`config.mk`:
```
export PLATFORM = asap7
export DESIGN_NAME = fetch_prefetch_unit
export DESIGN_NICKNAME = d
export VERILOG_FILES = /design/src/rtl/fetch_prefetch_unit.sv
export SDC_FILE = /design/constraint.sdc
export NUM_CORES = 1
export LEC_CHECK = 0
export ABC_AREA = 1
export BUFFER_PORTS_ARGS = -buffer_cell BUFx4_ASAP7_75t_R
export CAP_MARGIN = 25
export CORE_MARGIN = 2
export CORE_UTILIZATION = 50
export CORNER = TC
export DETAILED_ROUTE_END_ITERATION = 10
export PLACE_DENSITY = 0.66
export SKIP_CTS_REPAIR_TIMING = 1
export SYNTH_ARGS = -nofsm -noshare
export SYNTH_HDL_FRONTEND = slang
export SYNTH_SLANG_ARGS = --single-unit
```
`constraint.sdc`:
```
# times in ps, capacitances in fF
create_clock -name Clk -period 495 [get_ports Clk]
set_clock_uncertainty 10 [all_clocks]
set_input_delay 99 -clock Clk [delete_from_list [all_inputs] [get_ports Clk]]
set_output_delay 99 -clock Clk [all_outputs]
set_load 2 [all_outputs]
```
`src/rtl/fetch_prefetch_unit.sv`:
```
// Sequential instruction fetch with an in-order prefetch queue.
// Redirects flush the queue and discard responses still in flight.
module fetch_prefetch_unit #(
    parameter int          DEPTH    = 4,
    parameter logic [31:0] RESET_PC = 32'h0000_0000
) (
    input  logic        Clk,
    input  logic        Reset,
    output logic        IMemReq,
    output logic [31:0] IMemAddr,
    input  logic        IMemReady,
    input  logic        IMemRespValid,
    input  logic [31:0] IMemRespData,
    input  logic        Redirect,
    input  logic [31:0] RedirectPC,
    output logic [31:0] Instruction,
    output logic [31:0] NextInstruct,
    output logic        InstValid,
    input  logic        InstReady
);

    localparam int CW = $clog2(DEPTH + 1);
    localparam int AW = $clog2(DEPTH);

    logic [31:0]   r_fetch_pc;
    logic [CW-1:0] r_out;
    logic [CW-1:0] r_drop;
    logic [CW-1:0] r_count;
    logic [AW-1:0] r_rd;
    logic [AW-1:0] r_wr;
    logic [AW-1:0] r_sh_rd;
    logic [AW-1:0] r_sh_wr;
    logic [31:0]   r_q_instr [DEPTH];
    logic [31:0]   r_q_pc    [DEPTH];
    logic [31:0]   r_sh_pc   [DEPTH];

    logic [CW:0]   w_inflight;
    logic          w_req;
    logic          w_accept;
    logic          w_push;
    logic          w_pop;
    logic          w_valid;
    logic [31:0]   w_resp_pc;
    logic          w_unused_pc_lsb;

    assign w_unused_pc_lsb = ^RedirectPC[1:0];

    // Queued plus outstanding never exceeds DEPTH, so the queue cannot overflow.
    assign w_inflight = {1'b0, r_count} + {1'b0, r_out};
    assign w_req      = Reset & ~Redirect & (w_inflight < (CW+1)'(DEPTH));
    assign w_accept   = w_req & IMemReady;
    assign w_valid    = (r_count != '0);
    assign w_pop      = w_valid & InstReady & ~Redirect;
    assign w_push     = IMemRespValid & ~Redirect & (r_drop == '0);
    assign w_resp_pc  = r_sh_pc[r_sh_rd];

    assign IMemReq      = w_req;
    assign IMemAddr     = r_fetch_pc;
    assign InstValid    = w_valid;
    assign Instruction  = w_valid ? r_q_instr[r_rd] : 32'h0;
    assign NextInstruct = w_valid ? (r_q_pc[r_rd] + 32'd4) : 32'h0;

    always_ff @(posedge Clk or negedge Reset) begin
        if (!Reset) begin
            r_fetch_pc <= RESET_PC;
            r_out      <= '0;
            r_drop     <= '0;
            r_count    <= '0;
            r_rd       <= '0;
            r_wr       <= '0;
            r_sh_rd    <= '0;
            r_sh_wr    <= '0;
        end else begin
            r_out <= r_out + CW'(w_accept) - CW'(IMemRespValid);
            if (w_accept) begin
                r_sh_wr <= r_sh_wr + AW'(1);
            end
            if (IMemRespValid) begin
                r_sh_rd <= r_sh_rd + AW'(1);
            end
            if (Redirect) begin
                r_fetch_pc <= {RedirectPC[31:2], 2'b00};
                r_drop     <= r_out - CW'(IMemRespValid);
                r_count    <= '0;
                r_rd       <= '0;
                r_wr       <= '0;
            end else begin
                if (w_accept) begin
                    r_fetch_pc <= r_fetch_pc + 32'd4;
                end
                if (IMemRespValid && r_drop != '0) begin
                    r_drop <= r_drop - CW'(1);
                end
                r_count <= r_count + CW'(w_push) - CW'(w_pop);
                if (w_push) begin
                    r_wr <= r_wr + AW'(1);
                end
                if (w_pop) begin
                    r_rd <= r_rd + AW'(1);
                end
            end
        end
    end

    // Storage needs no reset; occupancy is tracked by the counters above.
    always_ff @(posedge Clk) begin
        if (w_accept) begin
            r_sh_pc[r_sh_wr] <= r_fetch_pc;
        end
        if (w_push) begin
            r_q_instr[r_wr] <= IMemRespData;
            r_q_pc[r_wr]    <= w_resp_pc;
        end
    end

endmodule

```
==> impl_metrics.env, run 1 <==
export IMPL_status="complete, but fails checks"
export IMPL_violations="negative setup slack"
export IMPL_final_common_cell="AO21x1"
export IMPL_worstSetupEndpointType="output pin"
export IMPL_ys_async_sr_fraction=0.1133
export IMPL_ys_warn_count=1
export IMPL_rrSetupSlack_ps=81
export IMPL_hold_path_end="IMemAddr[19]$_DFFE_PN0P_"
export IMPL_synth_distinct_cells=38
export IMPL_grt_max_degree=82
export IMPL_rr_startpoint="r_out[1]$_DFF_PN0_"
export IMPL_ys_flop_type="DFFHQNx1"
export IMPL_row_count=91
export IMPL_cp_arrival_ps=460
export IMPL_clkPwrFrac=0.155
export IMPL_cts_root_buf="BUFx8"
export IMPL_core_area_sq_um=611.6
export IMPL_drt_wl_total_mm=6.759
export IMPL_tightest_slew_ps=264.0
export IMPL_switching_share=0.3725
export IMPL_postLayoutCellArea_sq_um=349.1
export IMPL_finalNonFillerCells=2803
export IMPL_fin_ws_ps=-73.86
export IMPL_grt_overflow_total=0
export IMPL_grt_first_pass_wirelength_mm=10.15
export IMPL_worstPathCellList="BUFx10 -> INVx13 -> BUFx12f -> NOR2x1 -> NOR2x1 -> NOR2x1 -> NAND2x2 -> NOR2x2 -> NAND2x2 -> NOR3x1 -> AOI21x1 -> NOR2x2 -> BUFx4"
export IMPL_synth_top_area_frac=0.3440
export IMPL_finish_net_count=2676
export IMPL_pin_count=168
export IMPL_crit_fanout=12
export IMPL_worst_r2r_path_depth=9
export IMPL_drv_slew=0
export IMPL_fin_tns_setup_ps=-1558
export IMPL_pre_cts_slack_ps=11.55
export IMPL_wl_m3_mm=3.238
export IMPL_max_cap_violations=0
export IMPL_clock_latency_ps=98
export IMPL_r2r_end="IMemAddr[23]$_DFFE_PN0P_"
export IMPL_leakage_nw=313.0
export IMPL_cpPeakStageDelay_ps=64
export IMPL_criticalPathCategory="flip-flop to output pin"
export IMPL_route_m4_wl_um=601
export IMPL_ys_seq_area_frac=0.4011
export IMPL_startpoint_type="flip-flop"
export IMPL_die_h_um=28.98
export IMPL_drtIter0Drc=286
export IMPL_fin_total_pwr_w=0.005152
export IMPL_finalWeightedCongestion=0.5545
export IMPL_synthesis_area_sq_um=311.9
export IMPL_slew_headroom=0.1751
export IMPL_final_cell_mix="AO21x1, NOR2x1, DFFHQNx1"
export IMPL_final_antenna_net_count=0
export IMPL_whs_path_depth=3
export IMPL_area_growth_pct=11.92
export IMPL_port_buffers=161
export IMPL_placed_cell_area_sq_um=327.8
export IMPL_peakVddDrop_v=0.005116
export IMPL_cp_required_ps=386
export IMPL_dp_cells=2695
export IMPL_seq_power_share=0.361
export IMPL_clockBufferDepth=3
export IMPL_cts_sinks=415
export IMPL_hold_class="input pin to flip-flop"
export IMPL_power_density_mw_per_mm2=14760
export IMPL_cpMostUsedCell="NOR2x1"
export IMPL_cp_slowest_cell="DFFASRHQNx1"
export IMPL_drc=0
export IMPL_switching_power_w=0.001919
export IMPL_drive_gt1_frac=0.2182
export IMPL_hp_start="RedirectPC[19]"
export IMPL_fin_crit_sh=1.149
export IMPL_start_util=0.5100
export IMPL_routedLengthm2_mm=2.756
export IMPL_track_usage=0.09202
export IMPL_ys_ff_latch=415
export IMPL_detailedPlacementHpwl_mm=4.553
export IMPL_rsz0062_at_grt="true"
export IMPL_die_w_um=28.98
export IMPL_finalSetupViolCount=27
export IMPL_insertedDiodeCount=0
export IMPL_grt_pass1_vias=18849
export IMPL_netlist_instances=2421
export IMPL_vias=21189
export IMPL_dieArea_sq_um=839.7
export IMPL_fmax_mhz=1758
export IMPL_p_comb_frac=0.484
export IMPL_cts_tree="built"
export IMPL_htreeDepth=1
export IMPL_vias_per_cell=7.559
export IMPL_numCtsBuffers=24
export IMPL_yosysTopAreaCell="DFFHQNx1"
export IMPL_drtPass1Iterations=4
export IMPL_p_int_w=0.003232
export IMPL_final_hold_viol_count=0
export IMPL_min_period_ps=568.9
export IMPL_syn_area_per_cell_sq_um=0.1288
export IMPL_clkTransAtPathRegs_ps=17
export IMPL_synth_area_top_cells="DFFHQNx1, AO21x1, NOR2x1, NAND2x1, OAI21x1"
export IMPL_avgRoutedWirePerCell_um=2.411
## area by class of cell
cell class,count,area (sq um)
Clock inverter,5,0.3937
Timing Repair inverter,3,0.5249
Multi-Input combinational cell,1743,168.4
Fill cell,3189,262.5
Timing Repair Buffer,295,33.08
Clock buffer,38,10.37
Sequential cell,415,125.1
Tie cell,51,2.231
Inverter,71,3.645
Tap cell,182,5.307
## critical path: cells and delay by family (launching register included)
kind	cells	cell delay, ps
AOI/OAI and AO/OA	1	21
buffers and inverters	4	106
DFF	1	64
and+or+nand+nor	8	159
## synthesized netlist by cell type (all sizes together), types with 2 or more instances
cell	instances
OA22	2
INV	71
OR4	4
OR2	4
XOR2	22
AND3	40
OR3	11
AOI21	52
NOR3	3
DFFHQN	368
AND2	27
AOI22	13
OAI21	154
AO21	553
NAND2	237
OAI22	20
DFFASRHQN	47
AND4	4
OA21	107
FA	2
AO32	2
BUF	190
NOR2	474
NAND3	10
## kinds of logic after synthesis
| logic type | synth area share |
|---|---|
| flops | 0.4011 |
| fa+ha+maj | 0.001309 |
| other cells | 0.0002804 |
| simple gates | 0.2381 |
| xor+xnor | 0.01183 |
| buf+inv | 0.06235 |
| compound gates | 0.2850 |
## sequential cells by signal, indices dropped and copies added, names as in the netlist
name,cells
r_out,3
r_sh_wr,2
IMemAddr,30
r_wr,2
r_sh_rd,2
r_drop,3
r_rd,2
r_q_instr,128
r_q_pc,120
r_count,3
r_sh_pc,120
## metal layers
layer	global-route usage	vias up
M2	0.2277	11672
M6	0	0
M5	0.01429	4
M4	0.02091	143
M7	0	-
M3	0.1843	1022
M1	-	8348
## power groups by stage
| stage | Clock [W] | Sequential (W) | Combinational, W |
|---|---|---|---|
| 6_report | 0.000796 | 0.00186 | 0.00249 |
| 5_1_grt | 0.000830 | 0.00188 | 0.00262 |
| 4_1_cts | 0.000803 | 0.00186 | 0.00236 |
| 3_5_place_dp | 0 | 0.00189 | 0.00235 |
| 3_3_place_gp | 0 | 0.00189 | 0.00233 |
| 2_1_floorplan | 0 | 0.00185 | 0.00198 |
## metrics by stage
step	hold WS (ps)	utilization
after global placement	51.67	0.5359
after CTS	14.52	0.5535
after floorplan	49.20	-
after detailed placement	52.56	0.5359
after global routing	10.48	0.5708
final	18.95	0.5708
## how the worst max path moves through the flow
| stage | slack (ps) | cells after the start | endpoint | startpoint |
|---|---|---|---|---|
| 5_1_grt | -94 | 13 | NextInstruct[20] | r_rd[0]$_DFFE_PN0P_ |
| 3_5_place_dp | 12 | 15 | NextInstruct[29] | r_rd[0]$_DFFE_PN0P_ |
| 3_3_place_gp | 12 | 15 | NextInstruct[29] | r_rd[0]$_DFFE_PN0P_ |
| 6_report | -74 | 13 | NextInstruct[20] | r_rd[0]$_DFFE_PN0P_ |
| 2_1_floorplan | 70 | 14 | NextInstruct[24] | r_rd[0]$_DFFE_PN0P_ |
| 4_1_cts | -95 | 15 | NextInstruct[29] | r_rd[0]$_DFFE_PN0P_ |
Power figures use the tool's default switching activity.
==> run 2, diff against run 1 <==
ABC_AREA = default   (was 1)
PLACE_DENSITY = 0.8   (was 0.66)
==> run 2 against run 1 <==
  * Fmax down 4.3%
  * Routed wire length down 8.5%
  * Non-clock buffer count down 44
  * Clock power down 0.8%
  * The flow still finishes with violations (negative setup slack)
  * First-iteration DRC count up 86%
  * Critical endpoint is now NextInstruct[19]
  * Synthesized cell count down 5.0%
  * Total power down 7.0%
  * Sequential share of layout area up 2.5 points
  * Final area down 6.5%
  * Area after synthesis down 5.9%
  * Sequential power down 4%
  * Register-to-register slack worse by 27 ps
==> impl_metrics.env, run 2 <==
export IMPL_switching_share=0.3343
export IMPL_peakVddDrop_v=0.004982
export IMPL_seq_power_share=0.373
export IMPL_grt_overflow_total=0
export IMPL_slew_headroom=0.05192
export IMPL_synth_most_common_cell="DFFHQNx1"
export IMPL_ys_async_sr_fraction=0.1133
export IMPL_final_hold_viol_count=0
export IMPL_ys_seq_area_frac=0.4261
export IMPL_fin_ws_ps=-99.35
export IMPL_finalSetupViolCount=27
export IMPL_final_core_util=0.5628
export IMPL_leakage_nw=312.5
export IMPL_detailedPlacementHpwl_mm=4.089
export IMPL_largest_reg_flops=128
export IMPL_grt_first_pass_wirelength_mm=9.482
export IMPL_startpoint_type="flip-flop"
export IMPL_drtIter0Drc=531
export IMPL_numCtsBuffers=24
export IMPL_drive_gt1_frac=0.3794
export IMPL_htreeDepth=1
export IMPL_worstPathCellList="BUFx6f -> NAND2x1 -> OA211x2 -> OA222x2 -> AND4x2 -> BUFx6f -> AND4x1 -> XOR2x2 -> AND2x2 -> BUFx4"
export IMPL_synth_top_area_frac=0.3654
export IMPL_switching_power_w=0.001602
export IMPL_tightest_slew_ps=303.4
export IMPL_wl_m3_mm=2.989
export IMPL_synth_area_top_cells="DFFHQNx1, NAND2x1, OA21x2, AO21x1, DFFASRHQNx1"
export IMPL_worstSetupEndpointType="output pin"
export IMPL_violations="negative setup slack"
export IMPL_routedLengthm2_mm=2.386
export IMPL_final_cell_mix="DFFHQNx1, NAND2x1, OA21x2"
export IMPL_vias_per_cell=7.663
export IMPL_clkTransAtPathRegs_ps=19
export IMPL_p_comb_frac=0.462
export IMPL_cp_required_ps=386
export IMPL_cts_tree="built"
export IMPL_p_int_w=0.003189
export IMPL_largest_register="r_q_instr"
export IMPL_dieArea_sq_um=797.2
export IMPL_power_density_mw_per_mm2=14680
export IMPL_cpMostUsedCell="BUFx6f"
export IMPL_largest_registers="r_q_instr: 128 flops, r_q_pc: 120 flops, r_sh_pc: 120 flops"
export IMPL_avgRoutedWirePerCell_um=2.338
export IMPL_cp_slowest_cell="DFFASRHQNx1"
export IMPL_final_common_cell="DFFHQNx1"
export IMPL_cts_sinks=415
export IMPL_cpPeakStageDelay_ps=78
export IMPL_criticalPathCategory="flip-flop to output pin"
export IMPL_die_h_um=28.24
export IMPL_yosysTopAreaCell="DFFHQNx1"
export IMPL_fillers=2826
export IMPL_synth_distinct_cells=41
export IMPL_drtPass1Iterations=4
export IMPL_finalNonFillerCells=2645
export IMPL_fmax_mhz=1683
export IMPL_clockBufferDepth=3
export IMPL_start_util=0.5063
export IMPL_status="complete, but fails checks"
export IMPL_pin_count=168
export IMPL_insertedDiodeCount=0
export IMPL_finish_net_count=2522
export IMPL_grt_pass1_vias=18248
export IMPL_pre_cts_slack_ps=-4.283
export IMPL_synthesis_area_sq_um=293.7
export IMPL_vias=20268
export IMPL_grt_max_degree=128
export IMPL_dp_cells=2592
export IMPL_rsz0062_at_grt="true"
export IMPL_synth_commonest_cells="DFFHQNx1, NAND2x1, OA21x2, AO21x1, INVx1"
export IMPL_placed_cell_area_sq_um=312.7
export IMPL_die_w_um=28.24
export IMPL_fin_crit_sh=1.201
export IMPL_drv_slew=0
export IMPL_ys_flop_type="DFFHQNx1"
export IMPL_route_m4_wl_um=618
export IMPL_final_antenna_net_count=0
export IMPL_netlist_instances=2300
export IMPL_finalWeightedCongestion=0.5530
export IMPL_ys_warn_count=1
export IMPL_cts_root_buf="BUFx8"
export IMPL_hold_class="input pin to async pin"
export IMPL_min_period_ps=594.3
export IMPL_row_count=89
export IMPL_core_area_sq_um=580.0
export IMPL_max_cap_violations=0
export IMPL_postLayoutCellArea_sq_um=326.4
export IMPL_area_growth_pct=11.16
export IMPL_clock_latency_ps=97
export IMPL_port_buffers=161
export IMPL_cp_arrival_ps=485
export IMPL_drt_wl_total_mm=6.185
export IMPL_syn_area_per_cell_sq_um=0.1277
export IMPL_track_usage=0.08930
export IMPL_clkPwrFrac=0.165
export IMPL_crit_fanout=11
export IMPL_hold_slack_ps=8.296
export IMPL_ys_ff_latch=415
export IMPL_drc=0
[run 2: changes by cell type in the layout (fill, tap and decap cells not counted), moves of 35 or more]
cell     change
NOR2x1     -327
OAI21x1    -130
BUFx3       -35
AO21x1     -303
OA21x2     +177
NAND2x1    +128
NOR2x2      -36
AOI21x1     -47
AND2x2      +77
INVx1      +153
OA211x2    +134
OR2x2       +60
[run 2: power groups by stage]
stage / Sequential [W] / Combinational (W) / Clock, W
after floorplan: 0.00180 / 0.00173 / 0
after global placement: 0.00182 / 0.00214 / 0
after detailed placement: 0.00182 / 0.00217 / 0
after CTS: 0.00179 / 0.00218 / 0.000794
after global routing: 0.00180 / 0.00232 / 0.000821
final: 0.00179 / 0.00221 / 0.000790
[run 2: logic make-up (layout without fill, tap and decap cells)]
| group | Yosys count | count (layout) | synth area share |
|---|---|---|---|
| compound gates | 743 | 743 | 0.2637 |
| simple gates | 724 | 724 | 0.2185 |
| flops | 415 | 415 | 0.4261 |
| buf+inv | 388 | 506 | 0.07596 |
| xor+xnor | 25 | 25 | 0.01365 |
| fa+ha+maj | 3 | 3 | 0.001837 |
| other cells | 2 | 51 | 0.0002979 |
[run 2: final timing paths]
kind	from	to	slack, ps	cells after the start
max	r_rd[0]$_DFFE_PN0P_	NextInstruct[19]	-99	10
min	Reset	IMemAddr[22]$_DFFE_PN0P_	8	2
max reg2reg	IMemAddr[4]$_DFFE_PN0P_	IMemAddr[31]$_DFFE_PN0P_	54	7
min reg2reg	r_q_pc[1][30]$_DFFE_PP_	r_q_pc[1][30]$_DFFE_PP_	55	2
max in group asynchronous	Reset	r_wr[1]$_DFFE_PN0P_	361	3
min in group Clk	RedirectPC[10]	IMemAddr[10]$_DFFE_PN0P_	18	2
[run 2: worst max-delay path: cells and delay by family (launching register included)]
kind	cells	cell delay, ps
AO/OA/AOI/OAI	2	75
XOR/XNOR	1	29
buffers and inverters	3	85
flip-flops	1	78
AND/OR/NAND/NOR	4	119
[run 2: cell type report]
cell class / count / area [sq um] / share of cell area
tie cells: 51 / 2.231 / 0.006833
flip-flops and latches: 415 / 125.1 / 0.3833
multi-input cells: 1495 / 146.8 / 0.4498
well taps: 178 / 5.190 / 0.01590
repair buffers: 251 / 26.55 / 0.08133
clock inverters: 9 / 1.575 / 0.004824
clock buffers: 34 / 9.594 / 0.02939
inverters: 212 / 9.346 / 0.02863
[run 2: metrics by stage]
stage / total power [W] / TNS, ps
2_1_floorplan: 0.003531 / 0
3_3_place_gp: 0.003959 / -1.289
3_5_place_dp: 0.003992 / -6.105
4_1_cts: 0.004759 / -2985
5_1_grt: 0.004944 / -2659
6_report: 0.004791 / -2057
[run 2: layer usage]
metal | GRT usage | share of wire | up-vias
M1 | - | - | 7844
M2 | 0.2122 | 0.39 | 11097
M3 | 0.1825 | 0.48 | 1164
M4 | 0.02063 | 0.10 | 163
M5 | 0.01753 | 0.031 | 0
M6 | 0 | 0 | 0
M7 | 0 | 0 | -
==> run 3, diff against run 2 <==
SKIP_CTS_REPAIR_TIMING = default   (was 1)
clock period = 670 ps   (was 495 ps; I/O delays follow)
==> run 3 against run 2 <==
  * Via count is 0.87% lower
  * Routed wire length is 1.2% lower
  * The run ends with max-slew violations unresolved
  * Final cell count is 1.6% lower
  * Non-clock buffer count is 40 lower
  * Register-to-register slack better by 140 ps
  * Total power is 28% lower
  * Die area stayed put
==> impl_metrics.env, run 3 (synthesis gave the netlist of run 2 again) <==
export IMPL_peakVddDrop_v=0.003347
export IMPL_seq_area_sq_um=125.1
export IMPL_crit_family="buffers and inverters"
export IMPL_criticalPathCategory="flip-flop to output pin"
export IMPL_grt_first_pass_wirelength_mm=9.361
export IMPL_cpPeakStageDelay_ps=72
export IMPL_port_buffers=161
export IMPL_finalWeightedCongestion=0.5490
export IMPL_drtIter0Drc=385
export IMPL_track_usage=0.08799
export IMPL_cpMostUsedCell="BUFx6f"
export IMPL_drv_slew=58
export IMPL_fin_total_pwr_w=0.003444
export IMPL_multi_input_area_sq_um=146.3
export IMPL_dp_cells=2547
export IMPL_grt_max_degree=131
export IMPL_dieArea_sq_um=797.2
export IMPL_final_cell_mix="DFFHQNx1, NAND2x1, OA21x2"
export IMPL_largest_reg_flops=128
export IMPL_area_growth_pct=8.832
export IMPL_cts_sinks=415
export IMPL_largest_registers="r_q_instr: 128 flops, r_q_pc: 120 flops, r_sh_pc: 120 flops"
export IMPL_core_area_sq_um=580.0
export IMPL_status="complete, but fails checks"
export IMPL_pre_cts_slack_ps=81.93
export IMPL_finalSetupViolCount=0
export IMPL_clockBufferDepth=3
export IMPL_insertedDiodeCount=0
export IMPL_leakage_nw=299.6
export IMPL_cp_slowest_cell="DFFASRHQNx1"
export IMPL_clock_latency_ps=97
export IMPL_final_common_cell="DFFHQNx1"
export IMPL_min_period_ps=656.0
export IMPL_cp_buffers_inverters=4
export IMPL_hold_class="input pin to async pin"
export IMPL_routedLengthm2_mm=2.360
export IMPL_worstPathCellList="BUFx6f -> BUFx2 -> BUFx6f -> NAND2x1 -> OA211x2 -> OA21x2 -> BUFx4"
export IMPL_clkTransAtPathRegs_ps=18
export IMPL_cts_tree="built"
export IMPL_fillers=2839
export IMPL_violations="max-slew violations"
export IMPL_drtPass1Iterations=6
export IMPL_cp_required_ps=526
export IMPL_drive_gt1_frac=0.3652
export IMPL_die_h_um=28.24
export IMPL_drc=0
export IMPL_die_w_um=28.24
export IMPL_avgRoutedWirePerCell_um=2.347
export IMPL_detailedPlacementHpwl_mm=4.027
export IMPL_row_count=89
export IMPL_grt_overflow_total=0
export IMPL_vias_per_cell=7.716
export IMPL_final_core_util=0.5510
export IMPL_pin_count=168
export IMPL_fin_crit_sh=0.9791
export IMPL_grt_pass1_vias=18299
export IMPL_start_util=0.5063
export IMPL_numCtsBuffers=23
export IMPL_fin_ws_ps=13.98
export IMPL_drt_wl_total_mm=6.112
export IMPL_cp_arrival_ps=512
export IMPL_finish_net_count=2481
export IMPL_fmax_mhz=1524
export IMPL_worstSetupEndpointType="output pin"
export IMPL_final_antenna_net_count=0
export IMPL_final_hold_viol_count=0
export IMPL_wl_m3_mm=2.945
export IMPL_cts_root_buf="BUFx8"
export IMPL_crit_fanout=130
export IMPL_tightest_slew_ps=376.4
export IMPL_htreeDepth=1
export IMPL_startpoint_type="flip-flop"
export IMPL_route_m4_wl_um=617
export IMPL_slew_headroom=-0.1763
export IMPL_vias=20092
export IMPL_finalNonFillerCells=2604
export IMPL_largest_register="r_q_instr"
export IMPL_fin_tns_setup_ps=0
export IMPL_max_cap_violations=0
export IMPL_rsz0062_at_grt="false"
export IMPL_power_density_mw_per_mm2=10770
[run 3: changes by cell type in the layout (fill, tap and decap cells not counted), moves of 3 or more]
cell	delta
BUFx3	-26
BUFx6f	-14
NAND2x1	+4
NAND2x2	-4
AND3x1	+3
BUFx24	-3
[run 3: metrics by stage]
step | hold slack [ps] | instance area, sq um
floorplan | 53.01 | 295.8
global placement | 54.21 | 308.1
detailed placement | 54.13 | 308.1
CTS | 26.77 | 317.8
global route | 25.32 | 319.6
finish | 28.96 | 319.6
[run 3: worst paths after layout]
check                      cells after the start                  startpoint                         end  slack [ps]
hold reg to reg                                2  r_q_instr[3][25]$_DFFE_PP_  r_q_instr[3][25]$_DFFE_PP_          55
setup / recovery                               7         r_rd[0]$_DFFE_PN0P_              Instruction[6]          14
hold / removal                                 1                       Reset    IMemAddr[18]$_DFFE_PN0P_          29
max in group asynchronous                      2                       Reset         r_wr[1]$_DFFE_PN0P_         519
setup reg to reg                               9        r_count[0]$_DFF_PN0_        r_count[2]$_DFF_PN0_         191
min in group Clk                               2  r_q_instr[3][25]$_DFFE_PP_  r_q_instr[3][25]$_DFFE_PP_          55
[run 3: power by group]
part | switching [W] | total (W) | internal, W
clock | 0.000255 | 0.000532 | 0.000278
sequential | 0.000161 | 0.00132 | 0.00116
combinational | 0.000737 | 0.00159 | 0.000853
[run 3: cell type report]
class,instances,share of cell area
sequential,415,0.3915
inverter,212,0.02920
tap,178,0.01624
tie,51,0.006980
clock buffer,35,0.02760
clock inverter,7,0.002600
timing repair buffer,211,0.06825
multi-input combinational,1495,0.4576
[run 3: metal layers]
layer	global-route usage	part of all wire	vias to the layer above
M6	0	0	0
M3	0.1796	0.48	1160
M7	0	0	-
M5	0.01758	0.031	2
M4	0.02126	0.10	155
M1	-	-	7762
M2	0.2083	0.39	11013
[run 3: repair_timing]
item | 4_1_cts | 5_1_grt
gates cloned | 0 | 4
endpoints found under the setup margin | 7 | 11
hold buffers | 0 | 0
resized for setup | 1 | 12
pin swaps | 0 | 1
setup buffers | 0 | 11
